===== src/rtl/timer.sv =====
// -----------------------------------------------------------------------------
// timer -- 8-bit APB up/down timer with programmable prescaler.
//
// Registers (APB, zero wait states):
//   0x00 TDR  R/W  load value
//   0x01 TCR  R/W  [7] load, [5] updown (1 = down), [4] en, [1:0] cks
//   0x02 TSR  R/W0 [0] OVF, [1] UDF (sticky, cleared by writing 0)
//   0x03 TCNT R    counter value
//   other        reads 8'h00, writes ignored
//
// Ports:
//   sys_clk  in   clock, rising edge
//   sys_rst  in   asynchronous active-high reset
//   psel     in   APB select
//   penable  in   APB access phase
//   pwrite   in   1 = write, 0 = read
//   paddr    in   [7:0] register address
//   pwdata   in   [7:0] write data
//   prdata   out  [7:0] read data (combinational, 0 outside read access)
//   pready   out  high during every access phase
//   pslverr  out  always 0
//   tmr_ovf  out  TSR.OVF
//   tmr_udf  out  TSR.UDF
// -----------------------------------------------------------------------------
module timer (
    input  logic       sys_clk,
    input  logic       sys_rst,
    input  logic       psel,
    input  logic       penable,
    input  logic       pwrite,
    input  logic [7:0] paddr,
    input  logic [7:0] pwdata,
    output logic [7:0] prdata,
    output logic       pready,
    output logic       pslverr,
    output logic       tmr_ovf,
    output logic       tmr_udf
);

    localparam logic [7:0] ADDR_TDR  = 8'h00;
    localparam logic [7:0] ADDR_TCR  = 8'h01;
    localparam logic [7:0] ADDR_TSR  = 8'h02;
    localparam logic [7:0] ADDR_TCNT = 8'h03;
    localparam logic [7:0] TCR_MASK  = 8'hB3;

    logic [7:0] r_tdr;
    logic [7:0] r_tcr;
    logic [7:0] r_tcnt;
    logic [3:0] r_div;
    logic       r_ovf;
    logic       r_udf;

    logic       w_access;
    logic       w_wr;
    logic       w_rd;
    logic       w_load;
    logic       w_updown;
    logic       w_en;
    logic [1:0] w_cks;
    logic [3:0] w_div_max;
    logic       w_run;
    logic       w_tick;
    logic       w_wrap_up;
    logic       w_wrap_dn;
    logic       w_tsr_wr;

    assign w_access = psel & penable;
    assign w_wr     = w_access & pwrite;
    assign w_rd     = w_access & ~pwrite;

    assign w_load   = r_tcr[7];
    assign w_updown = r_tcr[5];
    assign w_en     = r_tcr[4];
    assign w_cks    = r_tcr[1:0];

    // Terminal divider value: tick period is 2^(cks+1) cycles.
    always_comb begin
        w_div_max = 4'd1;
        case (w_cks)
            2'd0: w_div_max = 4'd1;
            2'd1: w_div_max = 4'd3;
            2'd2: w_div_max = 4'd7;
            2'd3: w_div_max = 4'd15;
            default: w_div_max = 4'd1;
        endcase
    end

    assign w_run = w_en & ~w_load;
    // >= rather than == so lowering cks mid-period ticks promptly
    // instead of waiting for the 4-bit divider to wrap.
    assign w_tick    = w_run & (r_div >= w_div_max);
    assign w_wrap_up = w_tick & ~w_updown & (r_tcnt == 8'hFF);
    assign w_wrap_dn = w_tick &  w_updown & (r_tcnt == 8'h00);
    assign w_tsr_wr  = w_wr & (paddr == ADDR_TSR);

    // Register writes
    always_ff @(posedge sys_clk or posedge sys_rst) begin
        if (sys_rst) begin
            r_tdr <= '0;
            r_tcr <= '0;
        end else if (w_wr) begin
            if (paddr == ADDR_TDR) r_tdr <= pwdata;
            if (paddr == ADDR_TCR) r_tcr <= pwdata & TCR_MASK;
        end
    end

    // Prescaler: held at zero unless actively counting
    always_ff @(posedge sys_clk or posedge sys_rst) begin
        if (sys_rst) begin
            r_div <= '0;
        end else if (!w_run || w_tick) begin
            r_div <= '0;
        end else begin
            r_div <= r_div + 4'd1;
        end
    end

    // Counter
    always_ff @(posedge sys_clk or posedge sys_rst) begin
        if (sys_rst) begin
            r_tcnt <= '0;
        end else if (w_load) begin
            r_tcnt <= r_tdr;
        end else if (w_tick) begin
            if (w_updown) r_tcnt <= r_tcnt - 8'd1;
            else          r_tcnt <= r_tcnt + 8'd1;
        end
    end

    // Sticky flags: a software write of 0 clears, a hardware set in the
    // same cycle takes priority over that clear.
    always_ff @(posedge sys_clk or posedge sys_rst) begin
        if (sys_rst) begin
            r_ovf <= 1'b0;
            r_udf <= 1'b0;
        end else begin
            r_ovf <= w_wrap_up | (r_ovf & ~(w_tsr_wr & ~pwdata[0]));
            r_udf <= w_wrap_dn | (r_udf & ~(w_tsr_wr & ~pwdata[1]));
        end
    end

    // Read mux
    always_comb begin
        prdata = 8'h00;
        if (w_rd && !sys_rst) begin
            case (paddr)
                ADDR_TDR:  prdata = r_tdr;
                ADDR_TCR:  prdata = r_tcr;
                ADDR_TSR:  prdata = {6'b0, r_udf, r_ovf};
                ADDR_TCNT: prdata = r_tcnt;
                default:   prdata = 8'h00;
            endcase
        end
    end

    assign pready  = w_access;
    assign pslverr = 1'b0;
    assign tmr_ovf = r_ovf;
    assign tmr_udf = r_udf;

endmodule


===== config.mk =====
export PLATFORM = asap7
export DESIGN_NAME = timer
export DESIGN_NICKNAME = d
export VERILOG_FILES = /design/src/rtl/timer.sv
export SDC_FILE = /design/constraint.sdc
export NUM_CORES = 1
export LEC_CHECK = 0
export BUFFER_PORTS_ARGS = -buffer_cell BUFx2_ASAP7_75t_R
export CORE_UTILIZATION = 57
export CORNER = TC
export CTS_CLUSTER_SIZE = 10
export DETAILED_ROUTE_END_ITERATION = 6
export PLACE_DENSITY = 0.82
export RECOVER_POWER = 25
export SLEW_MARGIN = 20
export SYNTH_ARGS = -nofsm -noshare
export SYNTH_HDL_FRONTEND = slang
export SYNTH_SLANG_ARGS = --single-unit

===== constraint.sdc =====
# times in ps, capacitances in fF
create_clock -name sys_clk -period 350 [get_ports sys_clk]
set_input_delay 17.5 -clock sys_clk [delete_from_list [all_inputs] [get_ports sys_clk]]
set_output_delay 17.5 -clock sys_clk [all_outputs]
set_load 5 [all_outputs]

==> impl_summary.md, run 1 <==
Clock tree
After clock tree synthesis, the setup repair step added 0 buffers. The maximum buffer depth of the clock tree is 2. The sink count of the clock tree is 27. In this run the number of H-tree levels came out at 1. After clock tree synthesis, the repair step resized 0 gates. The buffer type at the clock tree root is BUFx2_ASAP7_75t_R. The source-to-sink clock delay at the later pin of the worst-skew pair is 54 ps.

TritonCTS created 3 clock buffers. TritonCTS built the clock tree. For this design, the CTS-stage hold fixing added 16 buffers. The clock-pin slew of the registers on the worst-case setup and hold paths is 51 ps.

Setup path
The category of cells accounting for the largest share of critical-path delay is flip-flops. The arrival time reported for the critical path endpoint is 348 ps. The number of buffer and inverter instances along the worst setup path is 2. The worst setup path is launched from a register. Of all nets on the critical path, the largest fanout is 6. The data required time of the critical path is 390 ps. STA classifies the critical path endpoint as a register. The critical path is of the reg2reg type. Walking the worst path, the cells encountered are INVx1, FAx1, INVx1, AND3x1, AND2x2, AO21x1, XNOR2x2, AO221x1. The most numerous cell type found on the critical path is INVx1_ASAP7_75t_R.

The delay contributed by the slowest stage of the critical path is 87 ps. The slowest stage of the critical path is the DFFASRHQNx1_ASAP7_75t_R cell.

Timing
After routing, the total negative slack on setup checks comes to 0 ps. Setup repair after global routing left no endpoint under its margin. The total of endpoints with negative setup slack in the final report is 0. The number of hold violations in the final report was 0. Final hold analysis gives a worst-case slack of 10.5 ps. The setup skew after layout is 6.91 ps. The fraction of the cycle the final worst path needs is 0.879. The worst pin sits at a relative slew slack of 0.291. The final critical delay including setup and external delays is slightly above 300 ps. Static timing analysis puts the maximum clock frequency at roughly 3300 MHz. The max-slew violation count is 0. The slew at the pin with the worst max-slew slack is 227 ps.

Layout
Excluding fillers, the count of instances in the completed layout stands at 311. In the final layout, the multi-input gates occupy 14.0 µm². The design area is 31.8 µm².

In the final layout, the share of cells above drive strength 1 is 0.395. In the final design database the tool counted 286 nets. Registers take 10.2 µm².

The number of inserted filler cells in the final layout is 212. Relative to the synthesized area, the layout overhead comes to 22.3%. The number of inserted diodes is 0.

Synth
The average cell area after synthesis is about 0.14 µm². The synthesis warning total is 1. The most common cell in the synthesized netlist is DFFASRHQNx1_ASAP7_75t_R. The dominant combinational cell family by area after synthesis is compound AO/OA/AOI/OAI gates. In this run, distinct cell masters in the synthesized netlist total 33. The share of the yosys chip area belonging to registers is 0.394. The share of synthesized cell area in and, or, nand and nor gates is 0.241.

Of the total synthesized cell area, the portion taken by XOR and XNOR cells is 0.0247. The summed instance area of the synthesized netlist is 26.0 µm². The fraction of the mapped netlist area in compound gates was 0.266.

After synthesis the netlist holds a flip-flop and latch count of 27. Synthesis handed over a netlist of 192 instances. The area share of fa/ha/maj cells after synthesis is 0.00785. For this run, the leading register cell type out of synthesis is DFFASRHQNx1_ASAP7_75t_R. By area the synthesized netlist is led by DFFASRHQNx1_ASAP7_75t_R (39%), OA21x2_ASAP7_75t_R (6.7%), NAND2x1_ASAP7_75t_R (6.4%), OA22x2_ASAP7_75t_R (5.6%), NOR2x1_ASAP7_75t_R (4.0%). The area share of the largest cell type after synthesis is 0.394. By count the netlist is led by DFFASRHQNx1_ASAP7_75t_R (27), INVx1_ASAP7_75t_R (23), NAND2x1_ASAP7_75t_R (19). In the synthesized netlist the async set-or-reset flop fraction comes to 1.00.

The synthesized design spends more area on one cell type than any other, namely DFFASRHQNx1_ASAP7_75t_R.

Power and ir drop
The worst vdd rail ir drop is 1.81 mV. In this run the static leakage power is approximately 26 nW. The total power divided by cell area is 4430 mW/mm².

Floorplanning
The core area is 43.4 µm². Row generation in the floorplan step produced 24 rows. The floorplan step defined a die boundary enclosing 76.6 µm². The die is 8.75 µm tall. The initial utilization of the core area, before any placement, comes to 0.599. The I/O pin count is 33. The floorplan step set the die width to 8.75 µm.

Drt
After detailed routing, the average wire length per cell comes to 1.67 µm. The vias after detailed routing is 2073. The routed length on M4 is 63 µm. The count of TritonRoute iterations in the first routing pass is 4. In the final routing, the length of wire on M2 measures ~180 µm. The number of routed nets with antenna violations is 0. The routed length on M3 is 262 µm. The DRC violation count after routing is 0. In the routed layout, each cell is associated on average with a via count of 6.67. The total routed wirelength is approximately 520 µm. The DRC marker count from the first detailed-route iteration is 28.

Global route
The number of global-route vias before repair is just under 2k. The wire length of the first global-routing pass is 855 µm. The largest net degree at the start of global routing is 28.

The global-route usage over all layers is 0.0858. The total overflow reported by the global router is 0.

Run
The reported max-cap violation count is 0.

Hold path
The class of the tightest hold or removal check is in2reg.

Placed design
The number of cells after detailed placement is slightly below 300. The weighted congestion at the end of routability-driven global placement is a little over 0.5. The instance area at placement is between 30 and 40 µm². The post-DP HPWL is slightly above 400 µm. The number of buffers added on ports is 31.

Outcome
The flow ran to the end, and the final reports show no timing, DRC or antenna violations.
-- cell families (layout without fill, tap and decap cells) --
| logic type | after synthesis | after routing |
|---|---|---|
| AND/OR/NAND/NOR | 69 | 69 |
| AO/OA/AOI/OAI | 58 | 58 |
| buffers and inverters | 31 | 76 |
| flip-flops | 27 | 27 |
| XOR/XNOR | 4 | 4 |
| other | 2 | 28 |
| adder cells (fa/ha/maj) | 1 | 1 |
-- sequential cells by signal, indices dropped and copies added (netlist names) --
signal and count:
r_div 4, r_tcnt 8, r_tcr 5, r_tdr 8
tmr_ovf 1, tmr_udf 1
-- per-stage QoR --
stage | worst slack [ps] | utilization | total power [W]
6_report | 42.5 | 0.733 | 0.000141
5_1_grt | 32.6 | 0.733 | 0.000145
4_1_cts | 46.2 | 0.733 | 0.000141
3_5_place_dp | 49.0 | 0.699 | 0.000101
3_3_place_gp | 58.0 | 0.699 | 0.000101
2_1_floorplan | 64.4 | - | 0.0000942
-- routing by layer --
metal  part of all wire  up-vias  global-route usage
M7                    0        -                   0
M6                    0        0                   0
M5                0.023        0              0.0208
M4                 0.12       15              0.0284
M3                 0.51      160               0.180
M2                 0.34     1120               0.188
M1                    -      778                   -
-- cell type report --
cell class | count | share of cell area
Multi-Input combinational cell | 132 | 0.441
Sequential cell | 27 | 0.322
Timing Repair Buffer | 49 | 0.113
Tap cell | 48 | 0.0440
Tie cell | 28 | 0.0385
Inverter | 23 | 0.0317
Clock buffer | 3 | 0.00688
Clock inverter | 1 | 0.00275
-- power breakdown --
group	switching (W)	internal, W
Combinational	0.0000137	0.0000121
Clock	0.0000294	0.0000104
Sequential	0.00000193	0.0000733
Total	0.0000450	0.0000959
-- cells in the final DEF, fill, tap and decap left out, types with 4 or more instances in the layout --
cell,netlist,layout
NOR2x1_ASAP7_75t_R,12,12
AOI21x1_ASAP7_75t_R,5,5
INVx1_ASAP7_75t_R,23,23
NAND2x1_ASAP7_75t_R,19,19
TIEHIx1_ASAP7_75t_R,1,27
OA22x2_ASAP7_75t_R,10,10
BUFx2_ASAP7_75t_R,7,50
OR3x1_ASAP7_75t_R,7,7
OA21x2_ASAP7_75t_R,17,17
AND2x2_ASAP7_75t_R,7,7
OR2x2_ASAP7_75t_R,7,7
AO221x1_ASAP7_75t_R,4,4
AND3x1_ASAP7_75t_R,9,9
DFFASRHQNx1_ASAP7_75t_R,27,27
AO21x1_ASAP7_75t_R,8,8
OA211x2_ASAP7_75t_R,4,4
-- worst register-to-register path: stages, from the launching register on --
cell                     delay, ps
DFFASRHQNx1_ASAP7_75t_R         87
INVx1_ASAP7_75t_R               33
FAx1_ASAP7_75t_R                42
INVx1_ASAP7_75t_R               15
AND3x1_ASAP7_75t_R              22
AND2x2_ASAP7_75t_R              20
AO21x1_ASAP7_75t_R              22
XNOR2x2_ASAP7_75t_R             29
AO221x1_ASAP7_75t_R             24
-- path summary, 6_finish.rpt --
path / start / end / slack, ps / cells past startpoint
setup / recovery: r_tcr[5] / r_tcnt[4] / 43 / 8
hold / removal: pwdata[4] / r_tcr[4] / 10 / 4
setup reg to reg: r_tcr[5] / r_tcnt[4] / 43 / 8
hold reg to reg: r_tcnt[0] / r_tcnt[0] / 69 / 1
max in group asynchronous: sys_rst / r_tcnt[4] / 294 / 2
min in group asynchronous: sys_rst / r_tdr[7] / 14 / 2
(Power assumes the default switching activity.)
==> inputs of run 2 (changes only) <==
ABC_AREA = 1   (was default)
CORE_UTILIZATION = 58   (was 57)
==> run 2 against run 1 <==
  * Clock skew down 0.83 ps
  * Synthesized cell count rose by 25%
  * Largest power group is now combinational cells
  * Maximum frequency rose by 8.0%
  * Register-to-register slack improved by 23 ps
  * Sequential power grew 21%
  * Utilization down 1.9 points
  * Worst hold slack worse by 5.5 ps
  * Critical path depth is the same
  * Area after synthesis is 18% higher
  * Cell area grew 14%
  * Via count is 7.0% higher
==> impl_summary.md, run 2 <==
Setup path
Traced cell by cell, the critical path runs through BUFx3, XNOR2x2, NOR2x1, NAND2x1, OAI21x1, AOI21x1, AND2x2, OAI21x1. The delay contributed by the slowest stage of the critical path is 68 ps. STA classifies the critical path startpoint as a register. The most frequent cell on the critical path is OAI21x1_ASAP7_75t_R. The slowest stage of the critical path belongs to the cell DFFASRHQNx1_ASAP7_75t_R. By startpoint and endpoint, the worst setup path is classified as reg2reg. STA puts the critical path data arrival time at 322 ps.

The top fanout value on the critical path is 15. The worst setup path is captured at a register. The number of buffer and inverter instances along the worst setup path is 1. Grouping stages by cell kind, the critical path spends the most delay in flip-flops. The data required time of the critical path is 388 ps.

Timing
Setup repair after global routing left no endpoint under its margin. The fraction of the cycle the final worst path needs is 0.813. In the post-route analysis, the smallest setup slack over all paths is 65.3 ps. The number of hold violations in the final report is 0.

The max-slew violation count is 0. Setup violations remaining at the end of the flow were counted as 0. Setup total negative slack on the finished layout was measured at 0 ps. The worst path needs between 200 and 300 ps of the cycle, external delays included. The worst relative slew slack is 0.263. The highest achievable clock rate is between 3000 and 4000 MHz. The clock arrives with 6.08 ps of skew. The slew at the pin with the worst max-slew slack is 236 ps.

Floorplanning
The core area is a little over 50 µm². The die area is ~86 µm². The number of rows created at floorplan is 26. The die extent in y is 9.27 µm. 33 I/O pins were placed.

The initial standard-cell utilization of the core is 0.604. The x dimension of the die is 9.27 µm.

Layout
The number of inserted diodes is 0. After the last flow step, the layout net total stands at 333. The share of post-route cells with drive strength above 1 is 0.284.

The library cell used most frequently in the layout, excluding fill and tap cells, is BUFx2_ASAP7_75t_R. In the layout the commonest cells are BUFx2_ASAP7_75t_R (50), INVx1_ASAP7_75t_R (38), NOR2x1_ASAP7_75t_R (28), DFFASRHQNx1_ASAP7_75t_R (27), TIEHIx1_ASAP7_75t_R (27). The area growth from synthesis to layout is 18.1%.

The largest registers in the layout are r_tcnt: 8 flops, r_tdr: 8 flops, r_tcr: 5 flops.

Synth
Of the total synthesized cell area, the portion taken by XOR and XNOR cells is 0.0680. The commonest cells after synthesis are INVx1_ASAP7_75t_R (38), NOR2x1_ASAP7_75t_R (28), DFFASRHQNx1_ASAP7_75t_R (27). The dominant combinational cell family by area after synthesis is simple AND/OR/NAND/NOR gates.

Yosys instantiated no cell more often than INVx1_ASAP7_75t_R. Synthesis produced a netlist whose cell count is 240. The commonest register cell after synthesis is DFFASRHQNx1_ASAP7_75t_R. The share of synthesized cell area in and, or, nand and nor gates is 0.288. Of all flip-flops after synthesis, the portion carrying an async set or reset was 1.00. The share of the Yosys chip area taken by registers is 0.334. By area the synthesized netlist is led by DFFASRHQNx1_ASAP7_75t_R (33%), NOR2x1_ASAP7_75t_R (8.0%), NAND2x1_ASAP7_75t_R (6.8%), AOI21x1_ASAP7_75t_R (6.5%), INVx1_ASAP7_75t_R (5.4%). The share of synthesized area in the top cell type comes to 0.334. The cell taking the most area after synthesis is DFFASRHQNx1_ASAP7_75t_R. The fraction of the mapped netlist area in compound gates is 0.205. After synthesis the netlist holds a flip-flop and latch count of 27. The average instance in the mapped netlist occupies 0.128 µm². For this run, the number of Yosys warnings is 1. Summing every instance area after synthesis gives 30.7 µm². Synthesis instantiated 34 different standard cells from the library. Of the total synthesized cell area, the portion taken by full adders, half adders and majority gates is 0.00665.

Clock tree
The buffer type at the clock tree root is BUFx2_ASAP7_75t_R. CTS built an H-tree with a depth of 1. The sink count of the clock tree is 27. Clock-pin slew was measured on the worst setup and hold paths at approximately 50 ps. The source-to-sink clock delay at the later pin of the worst-skew pair is 53 ps.

Post-CTS timing repair inserted 0 buffers for setup. No sink is reached through more buffers than the 2 on the longest clock path. After clock tree synthesis, the repair step resized 0 gates.

The clock buffer count from CTS is 3. TritonCTS built the clock tree.

Placed design
The post-DP HPWL is 442 µm. The weighted congestion at the end of routability-driven global placement is between 0.5 and 0.6. At the placement stage, the worst setup path has a slack of 68.6 ps. The number of buffers added on ports is 31.

Drt
The routed design has about 540 µm of wire. For this run, design rule violations remaining after detail routing come to 0. After detailed routing, the average wire length per cell comes to about 1.5 µm.

The count of TritonRoute iterations in the first routing pass is 4. The routed layout has between 2k and 2.5k vias. After detailed routing, the number of vias per cell comes to slightly above 6. The number of routed nets with antenna violations is 0. The routed length on M3 is 269 µm.

The detailed router finished its first iteration with 42 violations. Summed over all nets, wire length on M4 after detailed routing comes to 62 µm. After detailed routing, the wire length on M2 is around 200 µm.

The highest layer touched by signal routing is M5.

Power and ir drop
Across the VDD grid, the largest voltage drop is 2.00 mV. Dividing total power by cell area gives a power density of 6130 mW/mm². The reported leakage power is ~27 nW.

Outcome
The run finished with clean final reports.

Hold path
The class of the tightest hold or removal check is in2reg.

Global route
The global-route usage over all layers is 0.0811. The number of global-route vias before repair is 2162. The first global-routing pass estimated 932 µm of wire.

The total overflow reported by the global router is 0. The largest net degree at the start of global routing is 28.

Run
The reported max-cap violation count is 0.
## run 2: changes by cell type after synthesis, sizes merged, moves of 6 or more
cell   change
AOI21     +12
NAND2      +8
OAI21      +9
AO21       +6
INV       +19
XNOR2      +7
OA21      -13
NOR2      +19
OA22      -10
## run 2: stage by stage
step                      hold slack, ps  utilization  instance area (µm²)  cells  power, W
after floorplan                     24.0            -                 31.8    266  0.000170
after global placement              42.2        0.684                 34.8    342  0.000181
after detailed placement            42.4        0.684                 34.8    342  0.000182
after CTS                           4.29        0.713                 36.2    362  0.000223
after global routing                3.50        0.713                 36.2    362  0.000229
final                               4.92        0.713                 36.2    362  0.000222
## run 2: worst paths after layout
check / start / to / slack [ps] / cells after the start
hold reg to reg: tmr_udf / tmr_udf / 73 / 3
setup / recovery: r_tcr[5] / r_tcnt[7] / 65 / 8
min in group asynchronous: sys_rst / tmr_ovf / 14 / 2
setup reg to reg: r_tcr[5] / r_tcnt[7] / 65 / 8
hold / removal: pwdata[7] / r_tcr[7] / 5 / 4
max in group asynchronous: sys_rst / r_tcnt[4] / 291 / 2
## run 2: repair_timing
action,CTS,global route
hold buffers,16,0
endpoints found under the setup margin,0,0
endpoints found under the hold margin,15,0
## run 2: where the power goes
part / switching, W / internal, W
Combinational: 0.0000515 / 0.0000398
Clock: 0.0000293 / 0.0000104
Sequential: 0.0000114 / 0.0000794
## run 2: kinds of logic after synthesis
group,Yosys count
simple gates,91
compound gates,55
buf+inv,51
flops,27
xor+xnor,13
other cells,2
fa+ha+maj,1
## run 2: worst reg2reg max path, delay by kind of cell, from the launching register on
family	cells	stage delay (ps)
flops	1	68
buf+inv	1	40
xor+xnor	1	57
compound gates	3	45
simple gates	3	61
## run 2: routing by layer
| metal | vias to the layer above | GRT usage |
|---|---|---|
| M1 | 873 | - |
| M2 | 1202 | 0.181 |
| M3 | 131 | 0.170 |
| M4 | 12 | 0.0269 |
| M5 | 0 | 0.0143 |
| M6 | 0 | 0 |
| M7 | - | 0 |
## run 2: final cells by class
class,instances,area [µm²]
tap,52,1.52
clock inverter,1,0.0875
fill,286,14.6
clock buffer,3,0.219
tie,28,1.22
inverter,42,1.92
timing repair buffer,49,3.60
multi-input combinational,160,17.4
sequential,27,10.2
==> inputs of run 3 (changes only) <==
clock period = 300 ps   (was 350 ps; I/O delays follow)
==> run 3 against run 2 <==
  * Sequential power grew 14%
  * Cell area increased by 0.97%
  * Final cell count is 0.55% higher
  * Worst hold slack improved by 0.27 ps
  * Utilization rose by 0.69 points
  * Worst setup slack got worse by 50 ps
  * Largest power group unchanged
  * Highest routed layer unchanged
==> impl_summary.md, run 3 (synthesis results as in run 2) <==
Outcome
The flow ran to the end, and the final reports show no timing, DRC or antenna violations.

Layout
The share of post-route cells with drive strength above 1 is 0.288. The area growth from synthesis to layout is 19.3%. In the layout the commonest cells are BUFx2_ASAP7_75t_R (50), INVx1_ASAP7_75t_R (38), NOR2x1_ASAP7_75t_R (28), DFFASRHQNx1_ASAP7_75t_R (27), TIEHIx1_ASAP7_75t_R (27).

The number of inserted diodes is 0. In the final layout, the registers with the most flip-flops are r_tcnt: 8 flops, r_tdr: 8 flops, r_tcr: 5 flops. The number of inserted filler cells in the final layout is 276. After routing the design area is 36.6 µm². After the flow finishes, the layout carries non-filler instances totaling 364. The leading cell type in the layout, fill and taps excluded is BUFx2_ASAP7_75t_R. The number of nets in the final layout is roughly 340.

Power and ir drop
The worst vdd rail ir drop is 2.23 mV. Of the total power, registers draw 0.384. Of the total power, combinational logic draws 0.405.

The share of power burned in the clock network is 0.211. The net switching power figure is 0.000107 W. Power spread over the standard cell area amounts to 7420 mW/mm². The switching power share of the total is 0.393. The internal power component is 0.000165 W. In this run the static leakage power is 27.7 nW.

Global route
In the global route stage, M3 resource usage came out at 0.175. The number of global-route vias before repair came to 2129. The global-route usage over all layers is 0.0828. The first global-routing pass estimated 936 µm of wire. The layer with the highest usage after global routing is M2. In the global route stage, M2 resource usage came out at 0.179. After global routing the overflow that remains totals 0. The global routing M4 resource utilization is 0.0250.

Entering global routing, the biggest net connects 28 pins.

Drt
The number of routed nets with antenna violations is 0. The DRC violation count after routing is 0. The total routed wirelength is approximately 560 µm. After detailed routing, the average wire length per cell comes to around 1.5 µm. In the routed layout, each cell is associated on average with a via count of 6.14.

After the first detailed-routing iteration, the DRC count stood at 61. The vias after detailed routing is 2234. Before antenna repair, the detailed router went through 3 iterations.

Setup path
The worst register-to-register path begins at r_div[0]. Walking the worst path, the cells encountered are INVx4, NAND2x2, NOR2x2, OAI21x1, OAI21x1, AOI21x1, NAND2x1, NAND3x1. The cell with the largest stage delay on the worst path is DFFASRHQNx1_ASAP7_75t_R.

The top fanout value on the critical path is 8. Together, buffers and inverters on the worst path number 1. The element type at the critical path end is a register. The type of the worst setup path is reg2reg. The reg-to-reg endpoint is r_tcnt[2].

The data required time of the critical path is 333 ps. The category of cells accounting for the largest share of critical-path delay is compound AO/OA/AOI/OAI gates. Data on the critical path arrives at its endpoint at 318 ps. The slack of the worst reg-to-reg path is 16 ps.

The delay contributed by the slowest stage of the critical path is 83 ps. Counting stages on the worst path, the most repeated cell is OAI21x1_ASAP7_75t_R. STA classifies the critical path startpoint as a register. The path depth of the worst reg2reg path is 8.

Clock tree
No sink is reached through more buffers than the 2 on the longest clock path. The H-tree depth is 1. The tree is rooted in a BUFx2_ASAP7_75t_R.

The count of instances resized after the clock tree is built is 0. TritonCTS built the clock tree. The clock reaches the later pin of the worst-skew pair after 52 ps.

After clock tree synthesis, the clock-pin slew on the worst setup and hold paths is 47 ps. The clock net in this run drives a total of 27 sinks. The clock buffer count from CTS is 3.

Placed design
After detailed placement, the design holds a cell count of ~340. In this run the tool buffered the top-level ports with 31 buffer cells. The post-DP HPWL is 435 µm. The weighted congestion at the end of routability-driven global placement is slightly above 0.5. The instance area at placement is 35.0 µm².

Hold path
The class of the tightest hold or removal check is in2reg. The worst hold path begins at pwdata[1]. The cell depth of the worst min-delay path is 4.

The path with the worst hold slack has its endpoint at r_tcr[1].

Floorplanning
For this configuration, the core starts out at a cell density of 0.604. The x dimension of the die is 9.27 µm. After floorplanning, the core was divided into 26 placement rows. The region available for standard cell placement spans 50.8 µm².

During I/O placement, the number of pins put on the boundary was 33. The die area is 86.0 µm². The die extent in y is 9.27 µm.

Timing
The setup skew after layout is 4.78 ps. In this run the tightest slew margin relative to its limit is 0.287. The highest achievable clock rate is 3520 MHz.

Setup repair after global routing left no endpoint under its margin. The number of hold violations in the final report came to 0. The max-slew violation count was 0. The total of endpoints with negative setup slack in the final report is 0. The fraction of the cycle the final worst path needs is 0.947. For the pin with the worst max-slew slack, the measured transition is 228 ps. Summed over all failing endpoints, the final setup total negative slack is 0 ps.

The final critical delay including setup and external delays is 284 ps.

Run
The reported max-cap violation count is 0.
run 3: cell count changes in the layout (fill, tap and decap cells not counted):
cell | previous run | this run
BUFx10_ASAP7_75t_R | 0 | 1
BUFx3_ASAP7_75t_R | 2 | 3
BUFx6f_ASAP7_75t_R | 0 | 1
INVx4_ASAP7_75t_R | 2 | 1
run 3: power groups by stage:
stage	Sequential (W)	Combinational [W]	Clock, W
global route	0.000105	0.000115	0.0000595
global placement	0.000107	0.000105	0
finish	0.000104	0.000110	0.0000573
detailed placement	0.000107	0.000106	0
CTS	0.000104	0.000110	0.0000567
floorplan	0.000104	0.0000934	0
run 3: worst max-delay path by stage:
stage | start | to | slack [ps] | cells past startpoint
6_report | r_div[0] | r_tcnt[2] | 16 | 8
5_1_grt | r_div[0] | r_tcnt[3] | 6 | 8
4_1_cts | r_div[0] | r_tcnt[2] | 18 | 8
3_5_place_dp | r_div[0] | r_tcnt[2] | 23 | 8
3_3_place_gp | r_div[0] | r_tcnt[4] | 27 | 8
2_1_floorplan | r_tcr[5] | r_tcnt[4] | 12 | 10
run 3: worst reg2reg max path, stage by stage, from the launching register on:
cell	delay, ps
DFFASRHQNx1_ASAP7_75t_R	83
INVx4_ASAP7_75t_R	15
NAND2x2_ASAP7_75t_R	17
NOR2x2_ASAP7_75t_R	17
OAI21x1_ASAP7_75t_R	19
OAI21x1_ASAP7_75t_R	23
AOI21x1_ASAP7_75t_R	51
NAND2x1_ASAP7_75t_R	24
NAND3x1_ASAP7_75t_R	17
run 3: final cells by class:
class,count,area [µm²],share of cell area
Timing Repair Buffer,51,3.83,0.105
Inverter,42,1.92,0.0526
Sequential cell,27,10.2,0.280
Multi-Input combinational cell,160,17.4,0.476
Tap cell,52,1.52,0.0415
Clock buffer,4,0.423,0.0116
Tie cell,28,1.22,0.0335
run 3: metal layers:
layer,wire length [µm],vias to the layer above
M4,57,18
M5,14,0
M2,204,1190
M6,0,0
M7,0,-
M3,284,149
M1,-,877
run 3: through the flow:
step	utilization	total power [W]	hold WS, ps	worst slack (ps)
after global placement	0.689	0.000213	39.6	26.6
final	0.720	0.000272	5.20	15.8
after global routing	0.720	0.000280	4.69	5.72
after floorplan	-	0.000198	21.5	12.3
after detailed placement	0.689	0.000213	39.8	22.8
after CTS	0.720	0.000271	4.76	17.9
run 3: timing repair:
item | 4_1_cts | 5_1_grt
hold endpoints to repair | 15 | 0
hold buffers | 16 | 0
setup buffers | 0 | 0
